<file path="src/rtl/register_file_access_ctrl.sv">
// register_file_access_ctrl: valid/ready front end driving a DEPTH x WIDTH bank of register cells.
// Optional RFC_ADDR_CHECK_EN reports out-of-range addresses on rsp_err.
module register_file_access_ctrl #(
  parameter int DEPTH  = 8,
  parameter int WIDTH  = 8,
  parameter int ADDR_W = $clog2(DEPTH) + 1
) (
  input  logic              clk,
  input  logic              rst,
  input  logic              req_valid,
  output logic              req_ready,
  input  logic              req_write,
  input  logic [ADDR_W-1:0] req_addr,
  input  logic [WIDTH-1:0]  req_wdata,
  output logic              rsp_valid,
  input  logic              rsp_ready,
  output logic [WIDTH-1:0]  rsp_rdata,
  output logic              rsp_err,
  output logic [DEPTH-1:0]  cell_wen,
  output logic [WIDTH-1:0]  cell_din,
  output logic [DEPTH-1:0]  cell_ren,
  input  logic [WIDTH-1:0]  cell_rbus
);
  typedef enum logic [1:0] {IDLE, WRITE, READ, RESP} state_t;
  state_t state_q, state_d;
  logic [ADDR_W-1:0] addr_q, addr_d;
  logic [WIDTH-1:0] din_q, din_d, rdata_q, rdata_d;
  logic err_q, err_d, err_chk, in_range;
  logic [DEPTH-1:0] sel;
  // Per-row address match; an out-of-range address simply matches no row.
  always_comb begin
    sel = '0;
    for (int i = 0; i < DEPTH; i++) sel[i] = addr_q == ADDR_W'(i);
  end
  assign in_range = |sel;
`ifdef RFC_ADDR_CHECK_EN
  assign err_chk = ~in_range;
`else
  assign err_chk = 1'b0;
`endif
  always_comb begin
    state_d = state_q;
    addr_d  = addr_q;
    din_d   = din_q;
    rdata_d = rdata_q;
    err_d   = err_q;
    case (state_q)
      IDLE: if (req_valid) begin
        addr_d  = req_addr;
        din_d   = req_write ? req_wdata : din_q;
        state_d = req_write ? WRITE : READ;
      end
      WRITE: begin
        rdata_d = '0;
        err_d   = err_chk;
        state_d = RESP;
      end
      READ: begin
        rdata_d = in_range ? cell_rbus : '0;
        err_d   = err_chk;
        state_d = RESP;
      end
      default: state_d = rsp_ready ? IDLE : RESP;
    endcase
  end
  always_ff @(posedge clk) begin
    if (rst) begin
      state_q <= IDLE;
      addr_q  <= '0;
      din_q   <= '0;
      rdata_q <= '0;
      err_q   <= 1'b0;
    end else begin
      state_q <= state_d;
      addr_q  <= addr_d;
      din_q   <= din_d;
      rdata_q <= rdata_d;
      err_q   <= err_d;
    end
  end
  assign req_ready = state_q == IDLE;
  assign rsp_valid = state_q == RESP;
  assign rsp_rdata = rdata_q;
  assign rsp_err   = err_q;
  assign cell_wen  = state_q == WRITE ? sel : '0;
  assign cell_ren  = state_q == READ ? sel : '0;
  assign cell_din  = din_q;
endmodule
</file>
<file path="config.mk">
export PLATFORM = ihp-sg13g2
export DESIGN_NAME = register_file_access_ctrl
export DESIGN_NICKNAME = d
export VERILOG_FILES = /design/src/rtl/register_file_access_ctrl.sv
export SDC_FILE = /design/constraint.sdc
export NUM_CORES = 1
export LEC_CHECK = 0
export ABC_AREA = 1
export BUFFER_PORTS_ARGS = -buffer_cell sg13g2_buf_2
export CORE_MARGIN = 18
export CORE_UTILIZATION = 48
export CTS_CLUSTER_DIAMETER = 150
export DETAILED_ROUTE_END_ITERATION = 8
export GPL_TIMING_DRIVEN = 0
export PLACE_DENSITY = 0.82
export SLEW_MARGIN = 5
export SYNTH_ARGS = -nofsm -noshare
export SYNTH_HDL_FRONTEND = slang
export SYNTH_SLANG_ARGS = --single-unit
</file>
<file path="constraint.sdc">
create_clock -name clk -period 0.85 [get_ports clk]
set_input_delay 0.1275 -clock clk [delete_from_list [all_inputs] [get_ports clk]]
set_output_delay 0.1275 -clock clk [all_outputs]
set_load 0.03 [all_outputs]
</file>
After elaboration in Yosys (flattened, before gate mapping)
Index checks and enable logic that the tools add are counted.

operators by class
  $add $sub $neg = 0
  $mul = 0
  divide/modulo/power cells = 0
  order comparisons = 0
  equal/unequal tests = 11
  shifts and indexed selects = 0
  muxes and demuxes = 8
  bitwise operators = 0
  reductions and logical operators = 7

operators by type and width
  kind                  count
  $mux W8               3
  $eq A4 B3 Y1 const B  4
  $pmux W8 S2           1
  $eq A4 B2 Y1 const B  2
  $reduce_or A8 Y1      1
  $mux W2               3
  $eq A2 B2 Y1 const B  2
  $eq A4 B1 Y1 const B  1
  $logic_not A4 Y1      1
  $pmux W2 S2           1
  $reduce_and A3 Y1     1
  $eq A2 B1 Y1 const B  1
  $logic_not A2 Y1      1
  $ne A2 B2 Y1 const B  1
  $reduce_and A2 Y1     1
  $reduce_bool A2 Y1    1
  $reduce_or A2 Y1      1

word-level totals
  register bits = 22
  latch bits = 0
  bits in writable memories = 0
  ROM bits = 0
  input port bits = 25
  output and inout port bits = 35
  logic and storage cells = 30
  memories = 0

Logic depth before layout (Yosys ltp)
Gate-level depths: netlist of the first run.

  word-level depth = 4
  mapped depth = 5

Worst setup path before layout of the first run
OpenSTA, ideal clock, no wires.

  path kind = reg2out
  start point = reg state_q[1]
  end point = out cell_wen[7]
  arrival = 0.847 ns
  setup slack = -0.124 ns
  stages on the path, launching flop included = 3
  cells stage by stage = dfrbpq_1 -> nand2b_1 -> nor4_1

between the ends
  longest elaborated chain between the ends = 2

ends and longest elaborated chain
  element                 RTL line  text
  start, declared         25        state_t state_q, state_d;
  start signal, assigned  74        state_q <= state_d;
  $eq A2 B1 Y1            85        assign cell_wen = state_q == WRITE ? sel : '0;
  $mux W8                 85
  end, declared           19        output logic [DEPTH-1:0] cell_wen,

Every way passes these cells.

Final worst setup path of the first run
  start point = reg addr_q[1]
  end point = out cell_wen[0]

between the ends
  longest elaborated chain between the ends = 2

ends and longest elaborated chain
  element                 RTL line  text
  start, declared         26        logic [ADDR_W-1:0] addr_q, addr_d;
  start signal, assigned  75        addr_q <= addr_d;
  $logic_not A4 Y1        33        for (int i = 0; i < DEPTH; i++) sel[i] = addr_q == ADDR_W'(i);
  $mux W8                 85

Every way passes these cells.

==> results of run 1 <==
-- synthesized netlist by cell type --
master     n
nand2_1   26
nor2_1    23
dfrbpq_1  22
inv_1     15
nand2b_1  11
nand4_1   11
a21oi_1   10
nor2b_1    8
nand3_1    7
nor3_1     4
buf_1      3
buf_2      3
nor2_2     2
nor4_1     2
buf_4      1
nand2_2    1
tiehi      1
tielo      1
xnor2_1    1
-- sequential cells by signal, indices dropped and copies added (netlist names) --
register	flops
state_q	2
addr_q	4
cell_din	8
rsp_rdata	8
-- final timing paths --
path / depth (start not counted) / slack [ns] / end
setup / recovery: 5 / -0.24 / cell_wen[0]
hold / removal: 2 / 0.07 / addr_q[0]
setup reg to reg: 8 / -0.15 / cell_din[6]
hold reg to reg: 2 / 0.31 / rsp_rdata[3]
-- where the power goes --
| part | switching [W] | total, W | internal, W |
|---|---|---|---|
| clock network | 0.000214 | 0.000339 | 0.000125 |
| registers | 0.0000456 | 0.00154 | 0.00150 |
| logic | 0.000347 | 0.000704 | 0.000357 |
| total | 0.000607 | 0.00259 | 0.00198 |
-- through the flow --
step                      utilization [%]  cell area [µm²]
after floorplan                         -             2319
after detailed placement            67.86             2889
after global placement              66.84             2845
final                               82.69             3520
after CTS                           75.92             3231
after global routing                82.69             3520
-- routing by layer --
metal	vias to the layer above	share of wire, %
Metal4	0	4.0
Metal1	715	-
Metal3	39	38
Metal5	-	0
Metal2	614	58
-- logic make-up (layout without fill, tap and decap cells) --
kind of cell | count (synthesis) | after routing
AOI/OAI and AO/OA | 10 | 10
xor gates and xnor gates | 1 | 1
and+or+nand+nor | 95 | 95
other | 2 | 23
buffers and inverters | 22 | 119
DFF | 22 | 22
-- layout make-up --
type / count / share of cell area, %
Sequential cell: 22 / 30.93
Timing Repair Buffer: 90 / 29.12
Multi-Input combinational cell: 106 / 28.76
Tie cell: 23 / 4.742
Inverter: 15 / 2.887
Buffer: 7 / 1.959
Clock buffer: 5 / 1.289
Clock inverter: 2 / 0.3093
-- timing repair --
| action | 4_1_cts | 5_1_grt |
|---|---|---|
| setup buffers | 15 | 11 |
| gates resized for setup | 34 | 28 |
| endpoints found under the setup margin | 32 | 39 |
| pin swaps | 10 | 12 |
| hold buffers | 0 | 0 |
| endpoints found under the hold margin | 0 | 0 |
-- critical path, cell delays in order (launching register included) --
cell      delay (ns)
dfrbpq_2        0.23
inv_4           0.05
buf_1           0.08
nand3_1         0.15
nor2_1          0.12
buf_2           0.15
==> impl_metrics.ini, run 1 <==
[logic_synthesis]
synth-simple-area-share_pct = 37.39
yosysSeqAreaShare_pct = 50.25
synthMuxAreaShare_pct = 0
synthTopCellsByArea = dfrbpq_1, nand2_1, nor2_1
ys_ff_latch = 22
synthesis.area_um2 = 2145
synth_xor_area_share_pct = 0.6768
synth_cells = 152
synth_cell_type_count = 19
synth_top_area_share_pct = 50.25
synth_area_per_cell_um2 = 14.11
ys.warnings.count = 1
synth_comb_area_leader = simple AND/OR/NAND/NOR gates
synth_area_leader_cell = dfrbpq_1
synth_compound_area_share_pct = 4.230

[route]
viasPerCell = 5.067
wl_per_cell_um = 21.89
drtAntennaViolNets = 0
first_pass_iters = 4
drt_iter0_markers = 93
route.final.wire_length_um = 5910
drc = 0
route.metal4.wl_um = 238
vias = 1368
wl_metal3_um = 2232
drt-metal2-wl_um = 3438

[critical_path]
crit_type = reg2out
critPathLaunchType = flip-flop
r2r-start = state_q[0]
startpoint = addr_q[1]
worstPathRequired_ns = 0.72
arrival_ns = 0.96
end_kind = output port
crit_fanout = 6

[floorplan]
pin_count = 60
n_tap_cell = 0
die-area_um2 = 10580
fp.dieH_um = 102.8
coreArea_um2 = 4257
rows = 17
start_util_pct = 50.38
die_width_um = 102.8

[sta]
drv_fanout = 0
timing.fmax_ghz = 0.9189
slew_viol_final = 0
slew_headroom_pct = 91.68
fin_ws_ns = -0.2383
rsz0062_at_grt = yes
finalHoldViolations = 0
fin_skew_ns = 0.003953
finalCritPeriodShare_pct = 128.0
setup_violations = 39
hold-worst-slack_ns = 0.06985
period_minus_slack_ns = 1.088
worstMarginPinSlew_ns = 0.2086
finalSetupTns_ns = -4.850

[run_status]
violations = setup timing
status = finished with violations

[placement]
routabilityCongestion = 0.5493
port_buffers = 58
placedCellCount = 237
pre_cts_ws_ns = -0.1731
place_hpwl_um = 3852

[cells_and_area]
syn2layout_area_growth_pct = 64.13
nFillCells = 178
layout_commonest_cell = buf_2
diodes = 0
drive_gt1_share_pct = 42.59
seq_area_um2 = 1089
nNetsFinal = 295
final_cell_mix = buf_2, buf_1, tiehi
multi_input_area_um2 = 1012
fin_cells = 270

[hold_path]
hold_class = in2reg
min-delay-start = rst

[clocking]
cts_max_level = 2
cts_buffers = 5
cts_max_path_buffers = 2
clk_pin_slew_ns = 0.07
clkSinkCount = 22
cts_tree = built
clock_latency_ns = 0.19
clockRootBuffer = buf_2

[global_route]
grt_first_pass_wirelength_um = 8035
metal4_usage_pct = 0.2779
busiest_layer = Metal2
grt_pass1_vias = 1336
grt_start_max_net_pins = 9
grt.overflow.total = 0
globalRoutemetal2Util_pct = 18.30
antenna_found_initial = 0
grt_usage_pct = 6.868
grt_use_metal3_pct = 10.06

[power_and_ir_drop]
p_leak_nw = 75.84
power_density_nw_per_um2 = 734.8
finalPower_w = 0.002587
ir_drop_v = 0.009304

[run]
maxCapViolCount = 0
Note: power is estimated with default switching activity, not from simulation.
==> run 2: changes to the inputs <==
--- a/config.mk
+++ b/config.mk
@@ -7,12 +7,13 @@
 export LEC_CHECK = 0
 export ABC_AREA = 1
 export BUFFER_PORTS_ARGS = -buffer_cell sg13g2_buf_2
-export CORE_MARGIN = 18
+export CORE_MARGIN = 20
 export CORE_UTILIZATION = 48
 export CTS_CLUSTER_DIAMETER = 150
 export DETAILED_ROUTE_END_ITERATION = 8
 export GPL_TIMING_DRIVEN = 0
 export PLACE_DENSITY = 0.82
+export SETUP_SLACK_MARGIN = 0.15
 export SLEW_MARGIN = 5
 export SYNTH_ARGS = -nofsm -noshare
 export SYNTH_HDL_FRONTEND = slang
==> run 2 against run 1 <==
  * The run now fails in global routing (5_1_grt)
  * Synthesized cell count stayed put
  * Synthesized area did not move
==> impl_metrics.ini, run 2 <==
[clocking]
holdBufCountCts = 0
cts_max_path_buffers = 2
clkSinkCount = 22
clockRootBuffer = buf_2
cts_buffers = 5
cts_max_level = 2

[run_status]
stop_stage = global routing (5_1_grt)
status = aborted with a tool error
stop_error = [ERROR DPL-0033] detailed placement checks failed during check placement.

[logic_synthesis]
yosysSeqAreaShare_pct = 50.25
ys_ff_latch = 22
synth_area_per_cell_um2 = 14.11
synth_compound_area_share_pct = 4.230
synth_comb_area_leader = simple AND/OR/NAND/NOR gates
synth_cell_type_count = 19
ys_top_cells_by_count = nand2_1, nor2_1, dfrbpq_1
synth_xor_area_share_pct = 0.6768
synthTopCellsByArea = dfrbpq_1, nand2_1, nor2_1
synth_area_leader_cell = dfrbpq_1
synth_cells = 152
synth_top_flop_cell = dfrbpq_1
synth_top_area_share_pct = 50.25
synthMuxAreaShare_pct = 0
yosys.cell_count.top_type = nand2_1
synthesis.area_um2 = 2145
ys.warnings.count = 1
synth-simple-area-share_pct = 37.39

[sta]
worst_endpoint = cell_ren[7]
worstEndpointType = output port

[floorplan]
start_util_pct = 53.53
rows = 16
pin_count = 60
die_width_um = 106.8
fp.dieH_um = 106.8

[placement]
postPlaceCellArea_um2 = 2932
port_buffers = 58
routabilityCongestion = 0.5512
place_hpwl_um = 4314

[global_route]
antenna_found_initial = 0
grt_start_max_net_pins = 9
run 2: cell counts after synthesis:
Identical to the previous run, type by type.
run 2: stage by stage:
stage	instances	TNS, ns	setup WS (ns)	hold WS, ns
detailed placement	237	-1.344	-0.1395	0.2785
floorplan	173	0	0.06507	0.1862
CTS	268	-2.863	-0.1795	0.06937
global placement	231	0	0.02041	0.2717
run 2: kinds of logic after synthesis:
| logic type | count (synthesis) |
|---|---|
| other | 2 |
| AO/OA/AOI/OAI | 10 |
| flip-flops | 22 |
| XOR/XNOR | 1 |
| buffers and inverters | 22 |
| AND/OR/NAND/NOR | 95 |
run 2: what timing repair did:
item	CTS
pin swaps	19
setup buffers	24
endpoints found under the setup margin	40
gates resized for setup	61
==> run 3: changes to the inputs <==
--- a/config.mk
+++ b/config.mk
@@ -7,13 +7,11 @@
 export LEC_CHECK = 0
 export ABC_AREA = 1
 export BUFFER_PORTS_ARGS = -buffer_cell sg13g2_buf_2
-export CORE_MARGIN = 20
-export CORE_UTILIZATION = 48
-export CTS_CLUSTER_DIAMETER = 150
+export CORE_AREA = 20 20 111 114
 export DETAILED_ROUTE_END_ITERATION = 8
+export DIE_AREA = 0 0 131 134
 export GPL_TIMING_DRIVEN = 0
-export PLACE_DENSITY = 0.82
-export SETUP_SLACK_MARGIN = 0.15
+export PLACE_DENSITY_LB_ADDON = 0.15
 export SLEW_MARGIN = 5
 export SYNTH_ARGS = -nofsm -noshare
 export SYNTH_HDL_FRONTEND = slang
==> run 3 against run 2 <==
  * The flow now finishes, with violations (setup timing)
==> impl_metrics.ini, run 3 (synthesized netlist as in run 1, its figures left out) <==
[run_status]
status = finished with violations
violations = setup timing

[cells_and_area]
syn2layout_area_growth_pct = 56.43
diodes = 0
postLayoutCoreUtil_pct = 40.76
layout_commonest_cell = buf_2
fin_cells = 268
drive_gt1_share_pct = 37.31
nNetsFinal = 293
final_cell_mix = buf_2, buf_1, nor2_1, nand2_1, tiehi
final_cell_area_um2 = 3355

[critical_path]
critPathLaunchType = flip-flop
crit_fanout = 8
crit_buf_inv = 3
end_kind = output port
crit_chain = buf_8, nand2b_1, buf_4, nor4_2, buf_2
max_stage_delay_ns = 0.21
crit_type = reg2out
worstPathRequired_ns = 0.72
slowest_stage = dfrbpq_2
arrival_ns = 0.85
path_delay_family = buffers and inverters

[route]
vias = 1256
viasPerCell = 4.687
wl_per_cell_um = 20.81
drc = 0
drtAntennaViolNets = 0
route.final.wire_length_um = 5578
drt_iter0_markers = 61
first_pass_iters = 4

[global_route]
grt_usage_pct = 4.437
grt_first_pass_wirelength_um = 8532
grt.overflow.total = 0
grt_start_max_net_pins = 9
antenna_found_initial = 0
grt_pass1_vias = 1360

[clocking]
holdBufCountCts = 0
cts_tree = built
clkSinkCount = 22
clk_pin_slew_ns = 0.04
clock_latency_ns = 0.19
cts_max_path_buffers = 2
clockRootBuffer = buf_4
cts_max_level = 2
cts_buffers = 5

[placement]
postPlaceCellArea_um2 = 2889
port_buffers = 58
placedCellCount = 237
place_hpwl_um = 4213
routabilityCongestion = 0.5436

[power_and_ir_drop]
finalPower_w = 0.002613
ir_drop_v = 0.006279
p_leak_nw = 317.1
power_density_nw_per_um2 = 779.0

[run]
maxCapViolCount = 0

[sta]
finalCritPeriodShare_pct = 115.2
slew_viol_final = 0
slew_headroom_pct = 92.49
rsz0062_at_grt = yes
drv_fanout = 0
setup_violations = 32
fin_skew_ns = 0.003978
worstMarginPinSlew_ns = 0.1883
period_minus_slack_ns = 0.9794
timing.fmax_ghz = 1.021
finalHoldViolations = 0
fin_ws_ns = -0.1294
finalSetupTns_ns = -2.202

[floorplan]
die-area_um2 = 17550
n_tap_cell = 0
rows = 24
fp.dieH_um = 134
coreArea_um2 = 8230
die_width_um = 131
start_util_pct = 26.06
pin_count = 60

[hold_path]
hold_class = in2reg
## run 3: path summary, 6_finish.rpt
path                     start      endpoint  slack (ns)  cells after the start
hold reg to reg   rsp_rdata[4]  rsp_rdata[4]        0.31                      2
setup reg to reg    state_q[0]   cell_din[1]       -0.06                      7
setup / recovery    state_q[0]   cell_wen[7]       -0.13                      5
hold / removal             rst     addr_q[0]        0.09                      2
## run 3: power by group
group          total [W]  internal, W  switching [W]
sequential       0.00154      0.00151      0.0000386
clock           0.000464     0.000224       0.000240
combinational   0.000605     0.000288       0.000317
## run 3: worst register-to-register path: cells and delay by family, from the launching register on
kind | cells | stage delay, ns
buf+inv | 3 | 0.30
simple gates | 4 | 0.28
flops | 1 | 0.20
## run 3: routing by layer
| layer | vias to the layer above | share of wire [%] | wire length (µm) | track usage, % |
|---|---|---|---|---|
| Metal3 | 5 | 44 | 2443 | 6.990 |
| Metal2 | 538 | 56 | 3115 | 11.37 |
| Metal5 | - | 0 | 0 | 0 |
| Metal4 | 0 | 0.34 | 19 | 0 |
| Metal1 | 713 | - | - | - |
## run 3: area by class of cell
class | instances | area [µm²]
clock inverter | 2 | 10.89
fill | 555 | 4875
multi-input combinational | 106 | 970.7
timing repair buffer | 89 | 889.1
clock buffer | 5 | 72.58
buffer | 6 | 54.43
inverter | 15 | 101.6
tie | 23 | 166.9
sequential | 22 | 1089
## run 3: metrics by stage
stage / hold WS (ns) / setup slack [ns]
floorplan: 0.1862 / 0.04390
global placement: 0.2890 / -0.09333
detailed placement: 0.2857 / -0.1053
CTS: 0.07781 / -0.1435
global route: 0.08202 / -0.2003
finish: 0.08629 / -0.1294
## run 3: repair_timing
item,4_1_cts,5_1_grt
pin swaps,8,8
gates resized for setup,25,15
setup endpoints to repair,34,40
hold endpoints to repair,0,0
setup buffers,19,7
==> run 4: changes to the inputs <==
--- a/config.mk
+++ b/config.mk
@@ -12,6 +12,7 @@
 export DIE_AREA = 0 0 131 134
 export GPL_TIMING_DRIVEN = 0
 export PLACE_DENSITY_LB_ADDON = 0.15
+export SETUP_SLACK_MARGIN = 0.1
 export SLEW_MARGIN = 5
 export SYNTH_ARGS = -nofsm -noshare
 export SYNTH_HDL_FRONTEND = slang
==> constraint.sdc (replaced) <==
create_clock -name clk -period 0.9 [get_ports clk]
set_input_delay 0.135 -clock clk [delete_from_list [all_inputs] [get_ports clk]]
set_output_delay 0.135 -clock clk [all_outputs]
set_load 0.03 [all_outputs]
==> run 4 against run 3 <==
  * The run still ends with setup timing unresolved
  * Core utilization is 1.3 points higher
  * Combinational power down 1%
  * Global-route usage about the same
  * Sequential power down 5%
  * Critical endpoint is now cell_ren[7]
  * Largest power group unchanged
==> impl_metrics.ini, run 4 (synthesized netlist as in run 1, its figures left out) <==
[run_status]
status = finished with violations
violations = setup timing

[critical_path]
end_kind = output port
slowest_stage = dfrbpq_2
arrival_ns = 0.87
reg2reg_depth = 8
crit_chain = nand2b_1, buf_4, buf_8, nor4_2, buf_2
crit_fanout = 8
critPathLaunchType = flip-flop
r2r-start = state_q[0]
r2r_slack_ns = -0.08
crit_type = reg2out
worstPathRequired_ns = 0.76
r2r_end = cell_din[7]
max_stage_delay_ns = 0.19

[clocking]
cts_max_level = 2
cts_buffers = 5
holdBufCountCts = 0
clkSinkCount = 22
clk_pin_slew_ns = 0.04
cts_tree = built
cts_max_path_buffers = 2
clock_latency_ns = 0.19
clockRootBuffer = buf_4

[cells_and_area]
final_cell_mix = buf_2, buf_1, tiehi
syn2layout_area_growth_pct = 61.42
seq_area_um2 = 1089
diodes = 0
drive_gt1_share_pct = 43.33
fin_cells = 270
multi_input_area_um2 = 1031
nNetsFinal = 295
nFillCells = 547
layout_commonest_cell = buf_2

[hold_path]
hold_class = in2reg
hold_path_end = addr_q[0]
min-delay-start = rst
holdPathStages = 2

[placement]
placedCellCount = 237
routabilityCongestion = 0.5436
port_buffers = 58
place_hpwl_um = 4213

[floorplan]
n_tap_cell = 0
start_util_pct = 26.06
coreArea_um2 = 8230
pin_count = 60
fp.dieH_um = 134
die_width_um = 131
die-area_um2 = 17550
rows = 24

[global_route]
grt_start_max_net_pins = 9
grt_usage_pct = 4.431
grt.overflow.total = 0
grt_pass1_vias = 1360
grt_first_pass_wirelength_um = 8517
antenna_found_initial = 0

[route]
route.final.wire_length_um = 5647
drc = 0
drt_iter0_markers = 72
drt-metal2-wl_um = 3198
dr.max_layer_used = Metal4
first_pass_iters = 4
viasPerCell = 4.670
vias = 1261
drtAntennaViolNets = 0
wl_per_cell_um = 20.91
route.metal4.wl_um = 7
wl_metal3_um = 2441

[sta]
finalSetupTns_ns = -1.662
slew_headroom_pct = 91.60
finalHoldViolations = 0
slew_viol_final = 0
drv_fanout = 0
period_minus_slack_ns = 1.010
timing.fmax_ghz = 0.9905
hold-worst-slack_ns = 0.09796
fin_ws_ns = -0.1096
fin_skew_ns = 0.004756
rsz0062_at_grt = yes
setup_violations = 29
finalCritPeriodShare_pct = 112.2
worstMarginPinSlew_ns = 0.2106

[power_and_ir_drop]
p_leak_nw = 313.1
power_density_nw_per_um2 = 720.2
ir_drop_v = 0.005261

[run]
maxCapViolCount = 0
==> run 4: through the flow <==
stage	setup slack, ns	power, W	utilization, %	cell area, µm²
5_1_grt	-0.1754	0.002610	42.06	3462
3_5_place_dp	-0.05529	0.001887	35.10	2889
6_report	-0.1096	0.002493	42.06	3462
4_1_cts	-0.1010	0.002457	39.48	3250
2_1_floorplan	0.08640	0.001729	-	2319
3_3_place_gp	-0.04333	0.001877	34.57	2845
==> run 4: how the worst max path moves through the flow <==
stage                         endpoint       start  depth (start not counted)  slack, ns
after floorplan            cell_wen[7]  state_q[1]                          2       0.09
after global placement    rsp_rdata[1]  state_q[1]                          3      -0.04
after detailed placement   cell_din[2]  state_q[1]                          6      -0.06
after CTS                  cell_ren[7]  state_q[0]                          5      -0.10
after global routing       cell_wen[7]  state_q[0]                          5      -0.18
final                      cell_ren[7]  state_q[0]                          5      -0.11
==> run 4: layout make-up <==
type                    count  share of cell area (%)
clock buffers               5                   2.096
tie cells                  23                   4.822
clock inverters             2                  0.3145
multi-input cells         106                   29.77
repair buffers             90                   26.36
plain buffers               7                   2.254
inverters                  15                   2.935
flip-flops and latches     22                   31.45
==> run 4: worst max-delay path: cells and delay by family (launching register included) <==
family                 cells  cell delay (ns)
buffers and inverters      3             0.31
DFF                        1             0.19
and+or+nand+nor            2             0.17
==> run 4: metal layers <==
metal	track usage (%)	vias up
Metal1	-	716
Metal2	11.34	543
Metal3	6.990	2
Metal4	0	0
Metal5	0	-
==> run 4: power breakdown <==
part	switching, W	internal (W)
sequential	0.0000352	0.00142
combinational	0.000312	0.000285
clock	0.000228	0.000212
==> run 4: timing repair <==
item / CTS / global route
resized for setup: 26 / 34
setup buffers: 19 / 7
pin swaps: 8 / 8
endpoints found under the setup margin: 39 / 40
